===== src/rtl/crack_pkg.sv =====
// Shared types and widths for the crack result collector.
package crack_pkg;

  typedef enum logic [1:0] {
    IDLE   = 2'd0,
    ARM    = 2'd1,
    SEARCH = 2'd2,
    COPY   = 2'd3
  } state_t;

  localparam int KEY_W = 24;
  localparam int PT_AW = 8;
  localparam int PT_DW = 8;

endpackage


===== src/rtl/crack_prio_pick.sv =====
// Lowest-index priority picker: request vector -> one-hot grant, binary index, any.
module crack_prio_pick #(
  parameter int N  = 4,
  parameter int IW = 2
) (
  input  logic [N-1:0]  req,
  output logic [N-1:0]  onehot,
  output logic [IW-1:0] idx,
  output logic          any
);

  // Scan from the top down so the lowest set bit is the last one written.
  always_comb begin
    onehot = '0;
    idx    = '0;
    any    = |req;
    for (int i = N - 1; i >= 0; i--) begin
      if (req[i]) begin
        onehot    = '0;
        onehot[i] = 1'b1;
        idx       = IW'(i);
      end
    end
  end

endmodule


===== src/rtl/crack_collector.sv =====
// Result stage for NCORES crack cores: starts them, picks the first hit, copies its plaintext.
// Optional SEARCH timeout is compiled in with CRACK_TIMEOUT_EN.
module crack_collector
  import crack_pkg::*;
#(
  parameter  int NCORES         = 4,
  parameter  int TIMEOUT_CYCLES = 2**26,
  localparam int WIDX           = (NCORES > 1) ? $clog2(NCORES) : 1
) (
  input  logic                      clk,
  input  logic                      rst,
  input  logic                      en,
  output logic                      rdy,
  output logic                      done,
  output logic [KEY_W-1:0]          key,
  output logic                      key_valid,
  output logic [WIDX-1:0]           winner,
  output logic [NCORES-1:0]         core_en,
  input  logic [NCORES-1:0]         core_rdy,
  output logic [NCORES-1:0]         core_halt,
  input  logic [NCORES-1:0]         core_key_valid,
  input  logic [NCORES*KEY_W-1:0]   core_key,
  input  logic [NCORES*PT_AW-1:0]   core_pt_addr,
  input  logic [NCORES*PT_DW-1:0]   core_pt_wrdata,
  input  logic [NCORES-1:0]         core_eof,
  output logic [PT_AW-1:0]          pt_addr,
  output logic [PT_DW-1:0]          pt_wrdata,
  output logic                      pt_wren,
  output logic [1:0]                state_dbg
);

  state_t              state, state_nxt;
  logic [NCORES-1:0]   pick_onehot;
  logic [WIDX-1:0]     pick_idx;
  logic                hit;
  logic [WIDX-1:0]     sel;
  logic                sel_valid;
  logic                sel_eof;
  logic [PT_AW-1:0]    sel_addr;
  logic [PT_DW-1:0]    sel_data;
  logic [KEY_W-1:0]    sel_key;
  logic                timeout_hit;

  crack_prio_pick #(.N(NCORES), .IW(WIDX)) u_pick (
    .req    (core_key_valid),
    .onehot (pick_onehot),
    .idx    (pick_idx),
    .any    (hit)
  );

  // In the hit cycle the winner is not registered yet, so steer by the live pick.
  assign sel       = (state == SEARCH) ? pick_idx : winner;
  assign sel_valid = core_key_valid[sel];
  assign sel_eof   = core_eof[sel];
  assign sel_addr  = core_pt_addr[PT_AW*sel +: PT_AW];
  assign sel_data  = core_pt_wrdata[PT_DW*sel +: PT_DW];
  assign sel_key   = core_key[KEY_W*sel +: KEY_W];

`ifdef CRACK_TIMEOUT_EN
  logic [31:0] search_cnt;

  always_ff @(posedge clk) begin
    if (rst || state != SEARCH) search_cnt <= '0;
    else                        search_cnt <= search_cnt + 32'd1;
  end

  assign timeout_hit = (state == SEARCH) && !hit && (search_cnt == 32'(TIMEOUT_CYCLES - 1));
`else
  logic unused_timeout_cfg;
  assign unused_timeout_cfg = ^32'(TIMEOUT_CYCLES);
  assign timeout_hit        = 1'b0;
`endif

  always_ff @(posedge clk) begin
    if (rst) state <= IDLE;
    else     state <= state_nxt;
  end

  always_comb begin
    state_nxt = state;
    case (state)
      IDLE:    if (en) state_nxt = ARM;
      ARM:     if (&core_rdy) state_nxt = SEARCH;
      SEARCH: begin
        if (hit)              state_nxt = COPY;
        else if (timeout_hit) state_nxt = IDLE;
      end
      COPY:    if (sel_eof) state_nxt = IDLE;
      default: state_nxt = IDLE;
    endcase
  end

  always_comb begin
    core_en   = '0;
    core_halt = '0;
    pt_addr   = '0;
    pt_wrdata = '0;
    pt_wren   = 1'b0;
    if (rst) begin
      core_halt = '1;
    end else begin
      case (state)
        ARM: if (&core_rdy) core_en = '1;
        SEARCH: begin
          if (hit) begin
            core_halt = ~pick_onehot;
            pt_addr   = sel_addr;
            pt_wrdata = sel_data;
            pt_wren   = sel_valid & ~sel_eof;
          end else if (timeout_hit) begin
            core_halt = '1;
          end
        end
        COPY: begin
          pt_addr   = sel_addr;
          pt_wrdata = sel_data;
          pt_wren   = sel_valid & ~sel_eof;
        end
        default: ;
      endcase
    end
  end

  assign rdy       = (state == IDLE);
  assign state_dbg = state;

  // done is registered, so it lands one cycle after eof (or the timeout cycle).
  always_ff @(posedge clk) begin
    if (rst) begin
      key       <= '0;
      key_valid <= 1'b0;
      winner    <= '0;
      done      <= 1'b0;
    end else begin
      done <= 1'b0;
      case (state)
        IDLE: if (en) key_valid <= 1'b0;
        SEARCH: begin
          if (hit) begin
            winner <= pick_idx;
            key    <= sel_key;
          end else if (timeout_hit) begin
            done <= 1'b1;
          end
        end
        COPY: begin
          if (sel_eof) begin
            key_valid <= 1'b1;
            done      <= 1'b1;
          end
        end
        default: ;
      endcase
    end
  end

endmodule

===== config.mk =====
export PLATFORM = ihp-sg13g2
export DESIGN_NAME = crack_collector
export DESIGN_NICKNAME = d
export VERILOG_FILES = /design/src/rtl/crack_pkg.sv /design/src/rtl/crack_prio_pick.sv /design/src/rtl/crack_collector.sv
export SDC_FILE = /design/constraint.sdc
export NUM_CORES = 1
export LEC_CHECK = 0
export ABC_AREA = 0
export BUFFER_PORTS_ARGS = -buffer_cell sg13g2_buf_2
export CORE_MARGIN = 20
export CORE_UTILIZATION = 45
export CTS_CLUSTER_DIAMETER = 100
export DETAILED_ROUTE_END_ITERATION = 8
export HOLD_SLACK_MARGIN = 0.12
export PLACE_DENSITY = 0.83
export SYNTH_ARGS = -nofsm -noshare
export SYNTH_HDL_FRONTEND = slang
export SYNTH_SLANG_ARGS = --single-unit

===== constraint.sdc =====
create_clock -name clk -period 1.5 [get_ports clk]
set_input_delay 0.075 -clock clk [delete_from_list [all_inputs] [get_ports clk]]
set_output_delay 0.075 -clock clk [all_outputs]
set_load 0.03 [all_outputs]

==> summary.md, run 1 <==
| Metric | Value |
|---|---|
| Worst skew pair latency | roughly 220 ps |
| Worst-margin pin slew | 456 ps |
| Fraction of final layout cells sized beyond drive strength 1 | 36.1% |
| CP bufs+invs | 3 |
| Synth unique cells | 28 |
| WS Path Type | flip-flop to primary output |
| Initial antenna violation count | 0 |
| CTS tree | built |
| Final min period | between 1500 and 2000 ps |
| Layout net count | 921 |
| Initial Utilization | 46.8% |
| Mapped cell area | around 0.0054 mm² |
| Final Cycle Share | 105% |
| Main synth FF type | dfrbpq_1 |
| Wire per inst | ~30 µm |
| CP delay by family, top | buffers and inverters |
| Synth top area share | roughly 27% |
| Avg Synthesized Cell Area | ~14 µm² |
| Final clock skew | ~7.2 ps |
| Most frequent cells in the layout | 224 x buf_2, 69 x o21ai_1, 63 x buf_1, 55 x inv_1, 46 x dlygate4sd3_1 |
| Hold Path End | key[12] |
| Clock transition at path regs | around 40 ps |
| CORE AREA | roughly 0.012 mm² |
| Drt via density | between 6 and 7 |
| Pwr/cell area | about 230 mW/mm² |
| Main combinational cell family by area after synthesis | compound AO/OA/AOI/OAI gates |
| R2R Path Start | state_dbg[0] |
| Ant. Diodes | 0 |
| Placed Cells | between 600 and 700 |
| Initial DRC count | roughly 480 |
| Max-slew headroom | 81.8% |
| Outcome | finished with violations |
| Hold Crit Start | core_key[12] |
| Post-synthesis cell type with the largest combined area | dfrbpq_1 |
| Cell mode on critical path | buf_2 |
| Post-Syn Instances | approximately 400 |
| Critical-path top delay cell | dfrbpq_2 |
| DP Wirelength | approximately 17000 µm |
| WP data required | 1420 ps |
| Die H | between 100 and 150 µm |
| CTS H-tree lvls | 3 |
| Leak | roughly 0.24 µW |
| Area fraction in compound gates after synthesis | 33.9% |
| Seq cells post-synth | 30 |
| Max Cap Violations | 0 |
| Worst Setup End Kind | primary output |
| Pins over their slew limit | 0 |
| Worst setup margin | -80.8 ps |
| Die width | between 100 and 150 µm |
| Leading post-synthesis cells by cell area | dfrbpq_1 27%, mux2_1 14%, o21ai_1 12% |
| Vias | 4669 |
| Total CTS buffers | 9 |
| Critical Path Source | state_dbg[0] |
| Root Driver | buf_4 |
| GPL Wtd Cong | between 0.5 and 0.6 |
| Min Hold Slack | 122 ps |
| Cell count of the worst reg-to-reg path | 8 |
| Max incr delay on CP | approximately 190 ps |
| I/O Buffers | 230 |
| Clock Sinks | 30 |
| Failing checks | setup timing |
| Final hold vios | 0 |
| Bufs on Longest Clock Path | 2 |
| Crit path DAT | 1510 ps |
| DRC errors left | 0 |
| Post-Layout Cell Count | between 700 and 800 |
| Register area share after synthesis | 27.2% |
| Multiplexer share of the synthesized area | between 15 and 20% |
| Hold crit path type | input pin to flip-flop |
| Yosys warnings | 1 |
| # IOs | 231 |
| DIE AREA | 0.0224 mm² |
| Worst hold stages | 4 |
| Crit-path max FO | 7 |
| Reg2Reg Setup Slack | 30 ps |
| FP Rows | 28 |
| Fmax | 633 MHz |
| P&R area growth vs syn | 69.8% |
| Most common cell after layout, fill and taps aside | buf_2 |
| Number of global-route vias before repair | between 4000 and 5000 |
| Total gr overflow | 0 |
| Tap cells | 0 |
| CP Launch Type | flip-flop |
| Post-synthesis simple-gate area fraction | 10.9% |
| Antenna viol nets, final | 0 |
| Pin count of the biggest net entering global routing | 9 |
| Setup violations, final | 14 |
| RSZ-0062 raised after global routing | true |
| Global Route Usage Sum | between 10% and 20% |
| Xor and xnor area share after synthesis | 0% |
| First-pass GRT wire length | 30200 µm |
| Power, Total | between 2000 and 2500 µW |
| Max VDD drop | around 2.5 mV |
| TritonRoute pass-1 iters | 5 |
| Max-fanout violation count | 0 |
| FF-to-FF End | key[14] |
| Drt total wl | ~23000 µm |
| Crit-path cells | nand2b_2, buf_2, nand2_2, buf_2, nand3_1, a221oi_1, a21o_1, buf_4 |
==> repair_timing <==
item | CTS | global route
gates resized for setup | 30 | 26
pin swaps | 13 | 15
endpoints found under the hold margin | 23 | 4
endpoints found under the setup margin | 17 | 28
hold buffers | 41 | 5
setup buffers | 4 | 17
==> area by class of cell <==
cell class | instances | area [µm²]
repair buffers | 356 | 3750
multi-input cells | 266 | 3260
fillers | 453 | 2370
flip-flops and latches | 30 | 1470
inverters | 53 | 288
tie cells | 30 | 218
clock buffers | 14 | 167
clock inverters | 2 | 10.9
==> cell families after synthesis <==
| family | Yosys count |
|---|---|
| AOI/OAI and AO/OA | 160 |
| buffers and inverters | 101 |
| DFF | 30 |
| muxes | 43 |
| other | 1 |
| and+or+nand+nor | 63 |
==> metal layers <==
layer	global-route usage, %	vias up	wire, µm
Metal5	0	-	17
Metal4	0.671	3	2460
Metal3	14.9	350	7520
Metal2	36.9	2185	12700
Metal1	-	2131	-
==> worst reg2reg max path: cells and delay by family, from the launching register on <==
family | cells | stage delay (ps)
buf+inv | 5 | 720
simple gates | 2 | 330
flops | 1 | 190
compound gates | 1 | 80
==> Yosys cell counts, types with 3 or more instances <==
library cell  count
o21ai_1          69
inv_1            53
a21o_1           43
a221oi_1         41
mux2_1           41
buf_1            31
dfrbpq_1         30
nand3_1          20
buf_2            15
nor2_1           10
nand2_1           9
a21oi_1           7
nand2b_1          4
and2_1            3
nor2b_1           3
==> per-stage QoR <==
stage / area [µm²] / utilization (%) / setup slack, ps / TNS, ps
4_1_cts: 8780 / 76.1 / -31.8 / -196
6_report: 9160 / 79.5 / -80.8 / -335
5_1_grt: 9160 / 79.5 / -146 / -1680
3_5_place_dp: 7770 / 67.4 / 49.1 / 0
2_1_floorplan: 5640 / - / 1.99 / 0
3_3_place_gp: 7770 / 67.4 / 90.0 / 0
==> report_power, final <==
| group | internal (µW) | total [µW] | switching [µW] |
|---|---|---|---|
| Combinational | 286 | 501 | 214 |
| Sequential | 1100 | 1110 | 5.96 |
| Clock | 261 | 485 | 224 |
==> state kept, by name, indices dropped and copies added (netlist names) <==
register,cells
key,24
key_valid,1
done,1
winner,2
state_dbg,2
==> worst max path at each step <==
stage | end | slack [ps] | cells past startpoint
floorplan | pt_wren | 2 | 8
finish | pt_addr[3] | -80 | 8
detailed placement | key[22] | 50 | 8
CTS | pt_addr[5] | -30 | 8
global route | pt_addr[3] | -150 | 8
global placement | pt_addr[1] | 90 | 8
No activity file was read; power rests on OpenSTA's default activity.
==> inputs of run 2 (changes only) <==
MAX_ROUTING_LAYER = Metal4   (was not set)
SKIP_LAST_GASP = 1   (was not set)
==> summary.md, run 2 (synthesis gave the netlist of run 1 again) <==
| Metric | Value |
|---|---|
| Outcome | finished with violations |
| Failing checks | setup timing |
| Clock transition at path regs | 40 ps (about the same) |
| I/O Buffers | 230 (unchanged) |
| Most frequent cells in the layout | 224 x buf_2, 69 x o21ai_1, 63 x buf_1, 55 x inv_1, 46 x dlygate4sd3_1 |
| Critical-path top delay cell | dfrbpq_2 |
| CORE AREA | 0.0115 mm² (unchanged) |
| Initial DRC count | 423 (-11%) |
| P&R area growth vs syn | 69.5% |
| Crit path DAT | 1510 ps (about the same) |
| Worst setup margin | -82.8 ps (-2.03 ps) |
| Sequential Power Share | 53.1% (+0.2 points) |
| Post-Place Setup Slack | 49.1 ps (unchanged) |
| Final-layout fill cell count | 453 (unchanged) |
| Hold crit path type | input pin to flip-flop |
| Metal4 Usage GRT | 0.671% (unchanged) |
| Cell mode on critical path | buf_2 |
| Fmax | 632 MHz (-0.13%) |
| Final hold vios | 0 (unchanged) |
| Worst-margin pin slew | 447 ps (-9.43 ps) |
| Vias | 4635 (-0.73%) |
| Drt via density | 6.17 (-0.73%) |
| Crit-path cells | nand2b_2, buf_2, nand2_2, buf_2, nand3_1, a221oi_1, a21o_1, buf_4 |
| Root Driver | buf_4 |
| GRT Metal3 Usage | 14.9% (+0.016 points) |
| WP data required | 1420 ps (about the same) |
| GPL Wtd Cong | 0.745 (+25%) |
| R2R Path Start | state_dbg[0] |
| RSZ-0062 raised after global routing | true |
| Worst skew pair latency | 220 ps (about the same) |
| Max-fanout violation count | 0 (unchanged) |
| Antenna viol nets, final | 0 (unchanged) |
| Min Hold Slack | 123 ps (+0.601 ps) |
| Metal2 usage | 37.0% (+0.063 points) |
| Register Area | 0.00147 mm² (unchanged) |
| Max FFs per register | 24 (unchanged) |
| CP Launch Type | flip-flop |
| DIE AREA | 0.0224 mm² (unchanged) |
| Tap cells | 0 (unchanged) |
| Critical Path Source | state_dbg[0] |
| Clock power frac | 23.0% (-0.2 points) |
| Drt total wl | 22600 µm (-0.75%) |
| Max Cap Violations | 0 (unchanged) |
| Multi-input logic area | 0.00326 mm² (unchanged) |
| Setup violations, final | 14 (unchanged) |
| Initial Utilization | 46.8% (unchanged) |
| Number of global-route vias before repair | 4150 (+1.0%) |
| Pin count of the biggest net entering global routing | 9 (unchanged) |
| Int Power | 1650 µW (about the same) |
| Layout net count | 921 (unchanged) |
| DP Wirelength | 16800 µm (unchanged) |
| Worst Setup End Kind | primary output |
| # IOs | 231 (unchanged) |
| Max VDD drop | 2.51 mV (-0.13%) |
| CTS H-tree lvls | 3 (unchanged) |
| CTS tree | built |
| Initial antenna violation count | 0 (unchanged) |
| Pins over their slew limit | 0 (unchanged) |
| Crit-path max FO | 7 (unchanged) |
| CP delay by family, top | buffers and inverters |
| Pwr/cell area | 229 mW/mm² (about the same) |
| Max-slew headroom | 82.2% (+0.38 points) |
| Hold Crit Start | core_key[74] |
| DRC errors left | 0 (unchanged) |
| Comb power frac | 23.9% (about the same) |
| Ant. Diodes | 0 (unchanged) |
| Leak | 0.239 µW (+0.16%) |
| FP Rows | 28 (unchanged) |
| Die H | 150 µm (unchanged) |
| Final clock skew | 5.32 ps (-1.86 ps) |
| First-pass GRT wire length | 30300 µm (+0.33%) |
| Total gr overflow | 0 (unchanged) |
| Wire per inst | 30.0 µm (-0.75%) |
| Clock Sinks | 30 (unchanged) |
| Die width | 150 µm (unchanged) |
| Final min period | 1580 ps (+2.03 ps) |
| TritonRoute pass-1 iters | 5 (unchanged) |
| P_sw | 440 µW (-1.1%) |
| Max incr delay on CP | 190 ps (about the same) |
| Fraction of final layout cells sized beyond drive strength 1 | 36.1% (unchanged) |
| Global Route Usage Sum | 17.3% (+4.9 points) |
| CP bufs+invs | 3 (unchanged) |
| GRT Max-Usage Layer | Metal2 |
| Final Cycle Share | 106% (+0.14 points) |
| Total CTS buffers | 9 (unchanged) |
| WS Path Type | flip-flop to primary output |
| Largest register by flop count | key |
| Bufs on Longest Clock Path | 2 (unchanged) |
| Most common cell after layout, fill and taps aside | buf_2 |
| Switching Fraction | 21.0% (-0.19 points) |
run 2: cell count changes in the layout (fill, tap and decap cells not counted):
cell | before | now
buf_4 | 24 | 26
buf_8 | 12 | 10
run 2: area by class of cell:
class	instances	share of cell area [%]
Clock buffer	14	1.83
Tie cell	30	2.38
Multi-Input combinational cell	266	35.6
Inverter	53	3.15
Sequential cell	30	16.1
Timing Repair Buffer	356	40.8
Clock inverter	2	0.119
run 2: repair_timing:
action / 4_1_cts / 5_1_grt
hold buffers: 41 / 5
gates resized for setup: 30 / 24
setup buffers: 4 / 17
endpoints found under the hold margin: 23 / 4
pin swaps: 13 / 16
endpoints found under the setup margin: 17 / 28
run 2: final timing paths:
check                    end  cells after the start  slack (ps)
setup reg to reg     key[14]                      8          20
hold / removal        key[2]                      4         120
setup / recovery  pt_addr[3]                      8         -80
hold reg to reg    key_valid                      2         310
run 2: per-layer routing:
layer,wire [µm],part of all wire (%),up-vias
Metal5,0,0,-
Metal4,2750,12,0
Metal3,7500,33,356
Metal2,12300,55,2150
Metal1,-,-,2129
run 2: metrics by stage:
stage | TNS, ps | cells | utilization [%] | instance area (µm²) | total power (µW)
after global placement | 0 | 668 | 67.4 | 7770 | 1510
after floorplan | 0 | 427 | - | 5640 | 1310
after CTS | -196 | 729 | 76.1 | 8780 | 2060
final | -353 | 751 | 79.3 | 9150 | 2090
after global routing | -1720 | 751 | 79.3 | 9150 | 2160
after detailed placement | 0 | 668 | 67.4 | 7770 | 1520
run 2: tightest hold or removal path, stage by stage:
cell      delay (ps)
buf_2             60
inv_1             30
mux2_1            90
a221oi_1          60
run 2: power groups by stage:
stage / registers (µW) / logic [µW] / clock network (µW)
2_1_floorplan: 1140 / 171 / 0
3_3_place_gp: 1120 / 384 / 0
3_5_place_dp: 1120 / 397 / 0
4_1_cts: 1110 / 467 / 480
5_1_grt: 1110 / 533 / 514
6_report: 1110 / 499 / 482
==> inputs of run 3 (changes only) <==
CELL_PAD_IN_SITES_DETAIL_PLACEMENT = 0   (was not set)
CELL_PAD_IN_SITES_GLOBAL_PLACEMENT = 1   (was not set)
CORE_UTILIZATION = 32   (was 45)
CTS_CLUSTER_DIAMETER = 30   (was 100)
==> summary.md, run 3 (synthesis gave the netlist of run 1 again) <==
| Metric | Value |
|---|---|
| Outcome | finished with violations |
| Failing checks | setup timing |
| Clock Sinks | 30 (unchanged) |
| Max VDD drop | 4.36 mV (+74%) |
| Int Power | 1660 µW (+0.54%) |
| Comb power frac | 24.3% (+0.4 points) |
| Vias | 4322 (-6.8%) |
| Post-route setup TNS | -498 ps (-145 ps) |
| Die H | 170 µm (+14%) |
| Ant. Diodes | 0 (unchanged) |
| Crit path DAT | 1460 ps (-50 ps) |
| Global Route Usage Sum | 13.8% (-3.5 points) |
| Placed Cells | 673 (+0.75%) |
| CORE AREA | 0.0162 mm² (+40%) |
| WP data required | 1420 ps (about the same) |
| Final instance area | 0.00946 mm² (+3.5%) |
| RSZ-0062 raised after global routing | true |
| Max Cap Violations | 0 (unchanged) |
| Power, Total | 2090 µW (about the same) |
| Final min period | 1540 ps (-46.2 ps) |
| P&R area growth vs syn | 75.4% |
| Most common cell after layout, fill and taps aside | buf_2 |
| DRC errors left | 0 (unchanged) |
| Initial Utilization | 33.4% (-13 points) |
| Clock power frac | 22.6% (-0.4 points) |
| DIE AREA | 0.0289 mm² (+29%) |
| CTS tree | built |
| Fmax | 651 MHz (+3.0%) |
| TritonRoute pass-1 iters | 4 (-1) |
| Sequential Power Share | 53.1% (about the same) |
| Initial DRC count | 244 (-42%) |
| Number of global-route vias before repair | 4277 (+3.1%) |
| # IOs | 231 (unchanged) |
| Pins over their slew limit | 0 (unchanged) |
| GPL Wtd Cong | 0.730 (-2.0%) |
| Worst setup margin | -36.6 ps (+46.2 ps) |
| Switching Fraction | 20.6% (-0.46 points) |
| Total CTS buffers | 9 (unchanged) |
| Die width | 170 µm (+14%) |
| Drt total wl | 21900 µm (-3.1%) |
| Leak | 0.504 µW (+110%) |
| Final clock skew | 5.47 ps (+0.150 ps) |
| CP Launch Type | flip-flop |
| Final Cycle Share | 102% (-3.1 points) |
| Initial antenna violation count | 0 (unchanged) |
| Max-fanout violation count | 0 (unchanged) |
| Most frequent cells in the layout | 223 x buf_2, 69 x o21ai_1, 55 x inv_1, 54 x buf_1, 53 x dlygate4sd3_1 |
| Worst Setup End Kind | primary output |
| Total gr overflow | 0 (unchanged) |
| Crit-path max FO | 8 (+1) |
| Final-layout fill cell count | 893 (+97%) |
| Pin count of the biggest net entering global routing | 9 (unchanged) |
| Hold crit path type | input pin to flip-flop |
| WS Path Type | flip-flop to primary output |
| Clock transition at path regs | 40 ps (about the same) |
| Bufs on Longest Clock Path | 2 (unchanged) |
| Max FFs per register | 24 (unchanged) |
| Root Driver | buf_4 |
| DP Area | 0.00783 mm² (+0.86%) |
| Worst skew pair latency | 220 ps (about the same) |
| CTS H-tree lvls | 3 (unchanged) |
| Post-Layout Cell Count | 756 (+0.67%) |
| Setup violations, final | 18 (+4) |
| DP Wirelength | 17600 µm (+5.3%) |
| Largest register by flop count | key |
| Max-slew headroom | 84.4% (+2.2 points) |
| Final hold vios | 0 (unchanged) |
| Core Util, Final | 58.5% (-21 points) |
| Drt via density | 5.72 (-7.4%) |
| Worst-margin pin slew | 392 ps (-54.9 ps) |
| P_sw | 430 µW (-2.2%) |
| I/O Buffers | 230 (unchanged) |
| Pwr/cell area | 221 mW/mm² (-3.4%) |
| Layout net count | 927 (+0.65%) |
| Tap cells | 0 (unchanged) |
| Antenna viol nets, final | 0 (unchanged) |
| First-pass GRT wire length | 31800 µm (+5.2%) |
| Fraction of final layout cells sized beyond drive strength 1 | 36.9% (+0.82 points) |
| FP Rows | 33 (+18%) |
| Wire per inst | 28.9 µm (-3.7%) |
run 3: per-stage QoR:
step	hold WS [ps]	setup slack [ps]
6_report	126	-36.6
5_1_grt	122	-126
4_1_cts	120	-54.7
3_5_place_dp	284	32.0
3_3_place_gp	277	104
2_1_floorplan	225	1.99
run 3: critical path: stages, from the launching register on:
cell	delay [ps]
dfrbpq_2	180
nand2b_2	160
buf_8	110
and2_2	110
nor2_2	100
buf_8	110
buf_8	80
mux2_1	160
a21o_1	140
buf_8	90
run 3: what timing repair did:
item | 4_1_cts | 5_1_grt
setup endpoints to repair | 17 | 37
pin swaps | 9 | 10
setup buffers | 12 | 3
hold buffers | 50 | 3
resized for setup | 42 | 31
hold endpoints to repair | 23 | 3
run 3: area by class of cell:
| cell class | instances | area (µm²) | share of cell area, % |
|---|---|---|---|
| Timing Repair Buffer | 362 | 4050 | 42.8 |
| Multi-Input combinational cell | 266 | 3260 | 34.4 |
| Sequential cell | 30 | 1470 | 15.6 |
| Inverter | 53 | 288 | 3.05 |
| Tie cell | 30 | 218 | 2.30 |
| Clock buffer | 13 | 160 | 1.69 |
| Clock inverter | 2 | 10.9 | 0.115 |
run 3: power groups by stage:
stage               clock, µW  combinational (µW)  sequential, µW
floorplan                   0                 171            1140
global placement            0                 392            1120
detailed placement          0                 400            1120
CTS                       487                 490            1110
global route              517                 547            1110
finish                    471                 508            1110
run 3: path summary, 6_finish.rpt:
| kind | from | end | slack (ps) | cells after the start |
|---|---|---|---|---|
| max reg2reg | state_dbg[0] | key[16] | -30 | 9 |
| max | state_dbg[0] | pt_wrdata[0] | -40 | 9 |
| min | core_key[69] | key[21] | 130 | 4 |
| min reg2reg | key_valid | key_valid | 310 | 2 |
run 3: routing by layer:
metal   vias to the layer above  wire length [µm]  track usage, %
Metal1                     2141                 -               -
Metal2                     2015             13100            29.3
Metal5                        -                 0               -
Metal3                      166              7650            12.2
Metal4                        0              1080           0.335
